--- config.mk ---
export PLATFORM = ihp-sg13g2
export DESIGN_NAME = fuel_dispenser
export DESIGN_NICKNAME = d
export VERILOG_FILES = /design/src/rtl/fuel_pkg.sv /design/src/rtl/rate_prescaler.sv /design/src/rtl/fuel_dispenser.sv
export SDC_FILE = /design/constraint.sdc
export NUM_CORES = 1
export LEC_CHECK = 0
export BUFFER_PORTS_ARGS = -buffer_cell sg13g2_buf_4
export CAP_MARGIN = 5
export CORE_MARGIN = 22
export CORE_UTILIZATION = 45
export DETAILED_ROUTE_END_ITERATION = 12
export PLACE_DENSITY = 0.77
export SKIP_CTS_REPAIR_TIMING = 1
export SLEW_MARGIN = 30
export SYNTH_ARGS = -nofsm -noshare
export SYNTH_HDL_FRONTEND = slang
export SYNTH_SLANG_ARGS = --single-unit
--- constraint.sdc ---
create_clock -name clk -period 3.39 [get_ports clk]
set_input_delay 1.017 -clock clk [delete_from_list [all_inputs] [get_ports clk]]
set_output_delay 1.017 -clock clk [all_outputs]
set_load 0.01 [all_outputs]
--- src/rtl/fuel_pkg.sv ---
// Shared types and default parameters for the fuel dispenser.
// The state encoding is used by the top FSM.
package fuel_pkg;

  localparam int DEF_WIDTH    = 8;
  localparam int DEF_RATE_DIV = 1;
  localparam int DEF_PRICE_W  = 8;

  typedef enum logic [1:0] {
    ST_IDLE     = 2'd0,
    ST_DISPENSE = 2'd1,
    ST_PAUSED   = 2'd2,
    ST_DONE     = 2'd3
  } fuel_state_t;

endpackage

--- src/rtl/rate_prescaler.sv ---
// Divides the clock into one dispense tick every RATE_DIV enabled cycles.
// The count holds while en is low, so a paused transaction resumes mid-period.
module rate_prescaler #(
  parameter int RATE_DIV = 1
) (
  input  logic clk,
  input  logic reset,
  input  logic en,
  input  logic clr,
  output logic tick
);

  localparam int CW = (RATE_DIV > 1) ? $clog2(RATE_DIV) : 1;
  localparam logic [CW-1:0] LAST = CW'(RATE_DIV - 1);

  logic [CW-1:0] count_r;

  // tick fires on the wrap cycle only while counting is enabled
  always_comb begin
    tick = 1'b0;
    if (en && (count_r == LAST)) begin
      tick = 1'b1;
    end else begin
      tick = 1'b0;
    end
  end

  // prescaler count: reset/clr zero it, en advances and wraps, otherwise hold
  always_ff @(posedge clk) begin
    if (reset) begin
      count_r <= {CW{1'b0}};
    end else if (clr) begin
      count_r <= {CW{1'b0}};
    end else if (en) begin
      if (count_r == LAST) begin
        count_r <= {CW{1'b0}};
      end else begin
        count_r <= count_r + {{(CW-1){1'b0}}, 1'b1};
      end
    end else begin
      count_r <= count_r;
    end
  end

endmodule

--- src/rtl/fuel_dispenser.sv ---
// Fuel dispenser: counts dispensed units at a divided rate and accumulates cost.
// Stops at the latched preset, or at full scale when the preset is zero.
module fuel_dispenser
  import fuel_pkg::*;
#(
  parameter int WIDTH    = DEF_WIDTH,
  parameter int RATE_DIV = DEF_RATE_DIV,
  parameter int PRICE_W  = DEF_PRICE_W
) (
  input  logic                       clk,
  input  logic                       reset,
  input  logic                       start,
  input  logic                       stop,
  input  logic                       clear,
  input  logic [WIDTH-1:0]           preset,
  input  logic [PRICE_W-1:0]         price,
  output logic [WIDTH-1:0]           fuel_amount,
  output logic [WIDTH+PRICE_W-1:0]   total_cost,
  output logic                       busy,
  output logic                       done
);

  fuel_state_t                 state_r;
  logic [WIDTH-1:0]            preset_r;
  logic [PRICE_W-1:0]          price_r;
  logic [WIDTH-1:0]            amount_r;
  logic [WIDTH+PRICE_W-1:0]    cost_r;
  logic                        busy_r;
  logic                        done_r;

  logic                        ps_en_s;
  logic                        ps_clr_s;
  logic                        ps_tick_s;
  logic [WIDTH-1:0]            next_amount_s;
  logic                        limit_hit_s;

  rate_prescaler #(.RATE_DIV(RATE_DIV)) u_prescaler (
    .clk   (clk),
    .reset (reset),
    .en    (ps_en_s),
    .clr   (ps_clr_s),
    .tick  (ps_tick_s)
  );

  // prescaler control and end-of-transaction detection
  always_comb begin
    ps_en_s       = 1'b0;
    ps_clr_s      = 1'b0;
    next_amount_s = amount_r + {{(WIDTH-1){1'b0}}, 1'b1};
    limit_hit_s   = 1'b0;
    if (clear) begin
      ps_clr_s = 1'b1;
    end else if (((state_r == ST_IDLE) || (state_r == ST_DONE)) && start) begin
      ps_clr_s = 1'b1;
    end else begin
      ps_clr_s = 1'b0;
    end
    if (!clear && !stop && (state_r == ST_DISPENSE)) begin
      ps_en_s = 1'b1;
    end else begin
      ps_en_s = 1'b0;
    end
    if (preset_r != {WIDTH{1'b0}}) begin
      limit_hit_s = (next_amount_s == preset_r);
    end else begin
      limit_hit_s = (next_amount_s == {WIDTH{1'b1}});
    end
  end

  // transaction FSM with registered counters and status flags
  always_ff @(posedge clk) begin
    if (reset) begin
      state_r  <= ST_IDLE;
      preset_r <= {WIDTH{1'b0}};
      price_r  <= {PRICE_W{1'b0}};
      amount_r <= {WIDTH{1'b0}};
      cost_r   <= {(WIDTH+PRICE_W){1'b0}};
      busy_r   <= 1'b0;
      done_r   <= 1'b0;
    end else if (clear) begin
      state_r  <= ST_IDLE;
      amount_r <= {WIDTH{1'b0}};
      cost_r   <= {(WIDTH+PRICE_W){1'b0}};
      busy_r   <= 1'b0;
      done_r   <= 1'b0;
    end else begin
      case (state_r)
        ST_IDLE, ST_DONE: begin
          if (start) begin
            state_r  <= ST_DISPENSE;
            preset_r <= preset;
            price_r  <= price;
            amount_r <= {WIDTH{1'b0}};
            cost_r   <= {(WIDTH+PRICE_W){1'b0}};
            busy_r   <= 1'b1;
            done_r   <= 1'b0;
          end
        end
        ST_DISPENSE: begin
          if (stop) begin
            state_r <= ST_PAUSED;
          end else if (ps_tick_s) begin
            amount_r <= next_amount_s;
            cost_r   <= cost_r + {{WIDTH{1'b0}}, price_r};
            if (limit_hit_s) begin
              state_r <= ST_DONE;
              busy_r  <= 1'b0;
              done_r  <= 1'b1;
            end
          end
        end
        ST_PAUSED: begin
          if (start && !stop) begin
            state_r <= ST_DISPENSE;
          end
        end
        default: begin
          state_r <= ST_IDLE;
          busy_r  <= 1'b0;
          done_r  <= 1'b0;
        end
      endcase
    end
  end

  assign fuel_amount = amount_r;
  assign total_cost  = cost_r;
  assign busy        = busy_r;
  assign done        = done_r;

endmodule

==> run metrics, run 1 <==
max_slew headroom 86.1%; minimum clock period 2030 ps; hold slack 333 ps; maximum number of pins on one net before global-route repair 9; clock tree root driver cell buf_4; cell count after synthesis 366; number of violations reported at the end of detailed-routing iteration 0 196; Placement Setup Slack 1130 ps; fraction of layout instances using a drive strength above 1 13.0%; portion of total power attributed to combinational logic 8.2%; register share of total power 70.2%; data arrival time of the critical path 2160 ps; Setup crit start kind input port; Std-Cell Core Area 11,300 µm²; number of nets at the end of the flow 490; multiplexer fraction of the synthesized cell area 2.45%; area share of xor/xnor cells in the synthesized design 3.92%; Via Count 2,757; unique cell type count in the Yosys netlist 33; Inserted Diodes 0; Synth Cell Area 5190 µm²; antenna violation net count after detailed routing 0; wire length of the first global-routing pass 16,500 µm; wire length reported by the detailed router 10,200 µm; overall die area 22,900 µm²; flip-flop and latch count after synthesis 44; Longest Clk Path Bufs 2; Pint 848 µW; RSZ-0062 raised after global routing no; H-tree depth 3; compound-gate portion of the synthesized area 16.4%; clock share of power 21.6%; slew at the pin closest to its max-slew limit 349 ps; number of placement rows 28; maximum operating frequency 492 MHz; Area growth, synth to finish 21.5%; maximum resistive drop on vdd 2.47 mV; Detail Placement HPWL 8250 µm; core utilization of the finished layout 55.6%; TritonCTS clock tree done; via count of the first global-routing pass 2,711; Fin. Hold Viols 0; Buffers on Ports 46; outcome complete, no violations; total of warnings raised by yosys 1; Final Power 1030 µW; Layout Skew 5.02 ps; clock latency of the later-clocked register in the worst-skew pair 230 ps; total setup violations reported at the end of the flow 0; kind of critical path in2reg; type of the most critical hold path reg2reg; average cell area after synthesis 14.2 µm²; clk slew on worst S/H paths 50 ps; initial standard-cell utilization of the core 45.8%; fin. max-slew vios 0; GRT Total Usage 6.19%; final setup slack of the worst path 1360 ps; Power Density 163 nW/µm²; Via density 5.85; RePlAce Congestion 0.507; fraction of the cycle the final worst path needs 60.0%; number of buffers inserted during clock tree synthesis 9; number of max-fanout violations in the final report 0; required time of the critical path 3510 ps; post-detailed-route DRC marker count 0; Pleak 0.337 µW; Detailed Routing Iterations Pass 1 4; dominant combinational cell family by area after synthesis simple AND/OR/NAND/NOR gates; clk sink count 44; Die Span Y 151 µm; Crit. End Element flip-flop; simple-gate portion of the synthesized area 30.4%; average wire length per cell after detail routing 21.7 µm; switching power 178 µW; total grt overflow 0; share of synthesized area occupied by flip-flops and latches 41.5%; initial antenna violation count 0; Die X-Extent 151 µm; Net Sw Frac 17.4%; CP Max Fanout 7; filler instances 672; tap cell count 0; Setup TNS 0 ps; total of max-cap violations 0; I/O pin count 47
-- cell type report --
| class | instances | area [µm²] | area share [%] |
|---|---|---|---|
| inverter | 21 | 114 | 1.81 |
| clock buffer | 9 | 131 | 2.07 |
| clock inverter | 4 | 21.8 | 0.345 |
| timing repair buffer | 65 | 806 | 12.8 |
| multi-input combinational | 284 | 2760 | 43.7 |
| sequential | 44 | 2160 | 34.2 |
| tie | 44 | 319 | 5.07 |
-- worst max-delay path, stage by stage --
cell,delay (ps)
buf_4,70
nor2_1,110
mux2_1,140
nor2_1,40
nor2b_1,210
buf_1,220
and4_1,190
mux2_1,150
-- cell usage after synthesis --
cell type	instances	share of area, %
nand3_1	21	3.7
mux2_1	7	2.4
dfrbpq_1	44	42
buf_4	1	0.28
a221oi_1	9	2.5
a21oi_2	1	0.28
nor2_2	1	0.21
and4_1	2	0.56
a21oi_1	43	7.5
xnor2_1	10	2.8
or4_1	1	0.28
and3_1	4	0.98
buf_8	2	0.91
nor4_2	3	1.3
inv_1	21	2.2
or3_1	2	0.49
o21ai_1	22	3.8
nor2b_1	5	0.87
nor3_2	1	0.31
a21o_1	4	0.98
nand2_1	56	7.8
nand2b_1	5	0.87
or2_1	6	1.0
nor2_1	31	4.3
xor2_1	4	1.1
buf_1	13	1.8
a22oi_1	6	1.3
nand3b_1	2	0.49
nand4_1	7	1.5
nor3_1	13	2.3
and2_1	11	1.9
nor4_1	7	1.5
tiehi	1	0.14
-- metal layers --
metal   wire (µm)  GRT usage, %  share of wire [%]  vias up
Metal1          -             -                  -     1471
Metal2       5510          15.7                 54     1225
Metal3       4450          9.64                 43       61
Metal4        282         0.119                2.8        0
Metal5          0             0                  0        -
-- through the flow --
stage / cell area [µm²] / cells
floorplan: 5500 / 409
global placement: 6150 / 458
detailed placement: 6150 / 458
CTS: 6300 / 471
global route: 6300 / 471
finish: 6300 / 471
-- path summary, 6_finish.rpt --
kind | slack, ps | start | to | cells past startpoint
setup / recovery | 1360 | stop | total_cost[15]$_SDFFE_PP0P_ | 8
hold / removal | 330 | preset_r[1]$_SDFFE_PP0P_ | preset_r[1]$_SDFFE_PP0P_ | 2
setup reg to reg | 1680 | fuel_amount[2]$_SDFFE_PP0P_ | done$_SDFFE_PP0P_ | 8
hold reg to reg | 330 | preset_r[1]$_SDFFE_PP0P_ | preset_r[1]$_SDFFE_PP0P_ | 2
-- layout by cell type (no fill, tap or decap), types with 5 or more instances in the layout --
cell type / Yosys / routed
nor4_1: 7 / 7
buf_1: 13 / 19
nor3_1: 13 / 13
a221oi_1: 9 / 9
nand2b_1: 5 / 5
nand2_1: 56 / 56
a21oi_1: 43 / 43
a22oi_1: 6 / 6
nand4_1: 7 / 7
dfrbpq_1: 44 / 44
nor2b_1: 5 / 5
inv_1: 21 / 25
xnor2_1: 10 / 10
nand3_1: 21 / 21
nor2_1: 31 / 31
mux2_1: 7 / 7
tiehi: 1 / 44
or2_1: 6 / 6
o21ai_1: 22 / 22
buf_4: 1 / 55
and2_1: 11 / 11
-- flip-flops by register name (all words and copies together) (netlist names) --
name / cells
busy: 1
done: 1
fuel_amount: 8
preset_r: 8
price_r: 8
state_r: 2
total_cost: 16
-- power groups by stage --
| stage | sequential [µW] | clock (µW) | combinational, µW |
|---|---|---|---|
| after CTS | 721 | 225 | 83.0 |
| after floorplan | 728 | 0 | 54.4 |
| after global routing | 721 | 245 | 94.2 |
| after global placement | 730 | 0 | 80.4 |
| after detailed placement | 730 | 0 | 82.6 |
| final | 721 | 222 | 84.0 |
-- cells by family (layout without fill, tap and decap cells) --
kind of cell              after synthesis  in the layout
xor gates and xnor gates               14             14
buffers and inverters                  37             99
AOI/OAI and AO/OA                      85             85
and+or+nand+nor                       178            178
DFF                                    44             44
other                                   1             44
muxes                                   7              7
(Power assumes the default switching activity.)
==> run 2: changes to the inputs <==
==> constraint.sdc (replaced) <==
create_clock -name clk -period 2 [get_ports clk]
set_input_delay 0.6 -clock clk [delete_from_list [all_inputs] [get_ports clk]]
set_output_delay 0.6 -clock clk [all_outputs]
set_load 0.01 [all_outputs]
==> run 2 against run 1 <==
Effect of this change:
- clock power rose by 64%
- sequential share of layout area fell by 0.16 points
- global-route usage fell by 0.073 points
- critical path depth fell by 1
- sequential power rose by 69%
- register-to-register slack got worse by 1400 ps
- core utilization rose by 0.26 points
- design area rose by 0.46%
- clock-buffer cell count did not move
- die area did not move
==> run metrics, run 2 (same netlist as run 1, synthesis figures left out) <==
maximum number of pins on one net before global-route repair 9 (unchanged); clk sink count 44 (unchanged); H-tree depth 3 (unchanged); number of placement rows 28 (unchanged); GRT Total Usage 6.11% (-0.073 points); clock latency of the later-clocked register in the worst-skew pair 230 ps (about the same); antenna violation net count after detailed routing 0 (unchanged); slew at the pin closest to its max-slew limit 410 ps (+60.3 ps); number of flip-flops in the largest register 16 (unchanged); clock tree root driver cell buf_4; most frequent cells in the layout 56 x nand2_1, 55 x buf_4, 44 x dfrbpq_1, 44 x tiehi, 43 x a21oi_1; outcome complete, no violations; via count of the first global-routing pass 2,726 (+0.55%); Pleak 0.338 µW (+0.13%); RSZ-0062 raised after global routing no; clk slew on worst S/H paths 40 ps (about the same); hold slack 336 ps (+3.54 ps); tap cell count 0 (unchanged); fraction of the cycle the final worst path needs 83.6%; Detail Placement HPWL 8210 µm (-0.39%); total setup violations reported at the end of the flow 0 (unchanged); initial standard-cell utilization of the core 45.8% (unchanged); CP Max Fanout 8 (+1); most common cell after layout, fill and taps aside nand2_1; overall die area 22,900 µm² (unchanged); number of violations reported at the end of detailed-routing iteration 0 138 (-30%); Crit. End Element flip-flop; Via Count 2,809 (+1.9%); Die X-Extent 151 µm (unchanged); minimum clock period 1670 ps; Inserted Diodes 0 (unchanged); RePlAce Congestion 0.505 (-0.39%); average wire length per cell after detail routing 21.3 µm (-1.9%); type of the most critical hold path reg2reg; number of nets at the end of the flow 494 (+0.82%); Via density 5.91 (+1.0%); Die Span Y 151 µm (unchanged); fin. max-slew vios 0 (unchanged); core utilization of the finished layout 55.9% (+0.26 points); Power Density 273 nW/µm² (+68%); max_slew headroom 83.7% (-2.4 points); kind of critical path reg2reg; wire length of the first global-routing pass 16,500 µm (about the same); post-detailed-route DRC marker count 0 (unchanged); fraction of layout instances using a drive strength above 1 12.8% (-0.11 points); TritonCTS clock tree done; Longest Clk Path Bufs 2 (unchanged); Setup TNS 0 ps (unchanged); Setup crit start kind flip-flop; required time of the critical path 2090 ps (-1420 ps); Layout Skew 5.14 ps (+0.120 ps); Std-Cell Core Area 11,300 µm² (unchanged); Fin. Hold Viols 0 (unchanged); Buffers on Ports 46 (unchanged); number of max-fanout violations in the final report 0 (unchanged); total of max-cap violations 0 (unchanged); total grt overflow 0 (unchanged); Area growth, synth to finish 22.0%; maximum resistive drop on vdd 3.70 mV (+50%); I/O pin count 47 (unchanged); data arrival time of the critical path 1760 ps (-400 ps); number of buffers inserted during clock tree synthesis 9 (unchanged); maximum operating frequency 598 MHz; initial antenna violation count 0 (unchanged); wire length reported by the detailed router 10,100 µm (-1.1%); Detailed Routing Iterations Pass 1 4 (unchanged)
-- run 2: cell count changes in the layout (fill, tap and decap cells not counted) --
cell	delta
buf_1	+4
-- run 2: report_power, final --
part	switching (µW)	internal [µW]
Sequential	14.9	1210
Clock	193	171
Combinational	83.0	60.7
Total	291	1440
-- run 2: path summary, 6_finish.rpt --
path         slack (ps)                   startpoint                  endpoint  cells after the start
max                 330  fuel_amount[3]$_SDFFE_PP0P_   state_r[1]$_SDFFE_PP0P_                      7
min                 340     preset_r[1]$_SDFFE_PP0P_  preset_r[1]$_SDFFE_PP0P_                      2
max reg2reg         330  fuel_amount[3]$_SDFFE_PP0P_   state_r[1]$_SDFFE_PP0P_                      7
min reg2reg         340     preset_r[1]$_SDFFE_PP0P_  preset_r[1]$_SDFFE_PP0P_                      2
-- run 2: cell type report --
type,count,area (µm²)
fill,657,5000
multi-input combinational,284,2760
sequential,44,2160
timing repair buffer,69,835
tie,44,319
clock buffer,9,131
inverter,21,114
clock inverter,4,21.8
-- run 2: stage by stage --
| stage | cell area, µm² | cells | setup slack [ps] | power (µW) |
|---|---|---|---|---|
| after floorplan | 5500 | 409 | 522 | 1330 |
| after CTS | 6330 | 475 | 343 | 1740 |
| after global placement | 6180 | 462 | 318 | 1380 |
| after global routing | 6330 | 475 | 172 | 1790 |
| final | 6330 | 475 | 327 | 1730 |
| after detailed placement | 6180 | 462 | 292 | 1380 |
-- run 2: critical path: stages (launching register included) --
cell and delay [ps]:
dfrbpq_1 280, nand4_1 210, xnor2_1 170, mux2_1 170, a221oi_1 80, nor3_1 330, a21oi_1 160, o21ai_1 140
-- run 2: metal layers --
metal | global-route usage (%) | vias up | part of all wire (%) | wire length, µm
Metal5 | 0 | - | 0.059 | 6
Metal1 | - | 1486 | - | -
Metal2 | 16.3 | 1234 | 52 | 5250
Metal4 | 0.0396 | 2 | 5.1 | 517
Metal3 | 9.04 | 87 | 43 | 4350
==> run 3: changes to the inputs <==
==> constraint.sdc (replaced) <==
create_clock -name clk -period 1.65 [get_ports clk]
set_input_delay 0.495 -clock clk [delete_from_list [all_inputs] [get_ports clk]]
set_output_delay 0.495 -clock clk [all_outputs]
set_load 0.01 [all_outputs]
==> run 3 against run 2 <==
Effect of this change:
- worst setup slack worse by 200 ps
- sequential share of layout area is 0.37 points lower
- largest power group unchanged
- highest routed layer unchanged
- global-route usage grew 0.17 points
- clock-buffer cell count unchanged
- routed wire length increased by 2.7%
- sequential power grew 21%
- clock power grew 22%
- maximum frequency grew 9.9%
- core utilization is 0.61 points higher
- die area did not move
==> run metrics, run 3 (same netlist as run 1, synthesis figures left out) <==
Detailed Routing Iterations Pass 1 4 (unchanged); most frequent cells in the layout 56 x nand2_1, 55 x buf_4, 44 x dfrbpq_1, 44 x tiehi, 43 x a21oi_1; WHS Path Cells 2 (unchanged); TritonCTS clock tree done; number of flip-flops in the largest register 16 (unchanged); Pleak 0.327 µW (-3.2%); slew at the pin closest to its max-slew limit 328 ps (-81.5 ps); Die Span Y 151 µm (unchanged); GRT Total Usage 6.28% (+0.17 points); Longest Clk Path Bufs 2 (unchanged); Area growth, synth to finish 23.4%; Metal3 layer wire length in the routed design 4440 µm (+2.0%); total of max-cap violations 0 (unchanged); required time of the critical path 1740 ps (-350 ps); CP Max Fanout 6 (-2); internal reg-to-reg setup slack 130 ps (-200 ps); Layout Skew 7.36 ps (+2.21 ps); post-detailed-route DRC marker count 0 (unchanged); number of buffers inserted during clock tree synthesis 9 (unchanged); wire length of the first global-routing pass 16,800 µm (+1.6%); Placement Setup Slack 59.8 ps (-232 ps); number of max-fanout violations in the final report 0 (unchanged); Buffers on Ports 46 (unchanged); number of standard cells in the layout, taps in and fillers out 482 (+1.5%); Std-Cell Core Area 11,300 µm² (unchanged); kind of critical path reg2reg; clk slew on worst S/H paths 50 ps (about the same); RSZ-0062 raised after global routing no; H-tree depth 3 (unchanged); data arrival time of the critical path 1620 ps (-140 ps); number of violations reported at the end of detailed-routing iteration 0 169 (+22%); number of nets at the end of the flow 501 (+1.4%); Via Count 2,873 (+2.3%); type of the most critical hold path reg2reg; clock latency of the later-clocked register in the worst-skew pair 230 ps (about the same); maximum resistive drop on vdd 4.32 mV (+17%); most common cell after layout, fill and taps aside nand2_1; total grt overflow 0 (unchanged); max_slew headroom 86.9% (+3.2 points); core utilization of the finished layout 56.5% (+0.61 points); via count of the first global-routing pass 2,782 (+2.1%); Setup TNS 0 ps (unchanged); Die X-Extent 151 µm (unchanged); RePlAce Congestion 0.501 (-0.75%); total placed cells including tap cells 469 (+1.5%); Fin. Hold Viols 0 (unchanged); I/O pin count 47 (unchanged); number of cells on the worst reg-to-reg path 8 (+1); wire length reported by the detailed router 10,400 µm (+2.7%); fraction of layout instances using a drive strength above 1 13.1% (+0.23 points); overall die area 22,900 µm² (unchanged); tap cell count 0 (unchanged); Setup crit start kind flip-flop; fin. max-slew vios 0 (unchanged); Power Density 329 nW/µm² (+20%); average wire length per cell after detail routing 21.6 µm (+1.2%); Inserted Diodes 0 (unchanged); fraction of the cycle the final worst path needs 92.2% (+8.6 points); antenna violation net count after detailed routing 0 (unchanged); Metal2 routed wirelength after detailed routing 5440 µm (+3.5%); Crit. End Element flip-flop; initial standard-cell utilization of the core 45.8% (unchanged); Detail Placement HPWL 8310 µm (+1.2%); Via density 5.96 (+0.79%); sum of Metal4 wire segment lengths after detailed routing 439 µm (-15%); clock tree root driver cell buf_4; outcome complete, no violations; number of placement rows 28 (unchanged); maximum number of pins on one net before global-route repair 9 (unchanged); total setup violations reported at the end of the flow 0 (unchanged); clk sink count 44 (unchanged); minimum clock period 1520 ps (-151 ps); maximum operating frequency 657 MHz (+9.9%); initial antenna violation count 0 (unchanged); final setup slack of the worst path 128 ps (-199 ps)
[run 3: worst max-delay path: stages, from the launching register on]
cell and delay, ps:
dfrbpq_1 230, nor4_1 330, a21oi_1 140, mux2_1 150, a221oi_1 140, nor3_1 70, buf_1 120, and2_1 100
a221oi_1 130
[run 3: worst paths after layout]
path	startpoint	endpoint
worst max-delay path	preset_r[7]$_SDFFE_PP0P_	busy$_SDFFE_PP0P_
worst min-delay path	preset_r[1]$_SDFFE_PP0P_	preset_r[1]$_SDFFE_PP0P_
worst max register to register	preset_r[7]$_SDFFE_PP0P_	busy$_SDFFE_PP0P_
worst min register to register	preset_r[1]$_SDFFE_PP0P_	preset_r[1]$_SDFFE_PP0P_
[run 3: per-stage QoR]
stage	cell area, µm²	hold slack (ps)	power, µW
6_report	6400	336	2110
3_3_place_gp	6250	314	1670
3_5_place_dp	6250	326	1680
5_1_grt	6400	346	2180
2_1_floorplan	5500	298	1610
4_1_cts	6400	338	2120
[run 3: metal layers]
metal   up-vias  global-route usage, %  share of wire [%]
Metal1     1499                      -                  -
Metal4        4                      0                4.2
Metal2     1294                   16.9                 52
Metal5        -                      0               0.80
Metal3       76                   9.16                 43
[run 3: report_power, final]
| group | switching (µW) | total (µW) | internal, µW |
|---|---|---|---|
| Combinational | 102 | 180 | 77.1 |
| Sequential | 18.1 | 1480 | 1460 |
| Clock | 237 | 445 | 208 |
[run 3: layout make-up]
type,count,area [µm²]
Tie cell,44,319
Multi-Input combinational cell,284,2760
Inverter,21,114
Fill cell,686,4930
Clock buffer,9,131
Sequential cell,44,2160
Clock inverter,4,21.8
Timing Repair Buffer,76,904
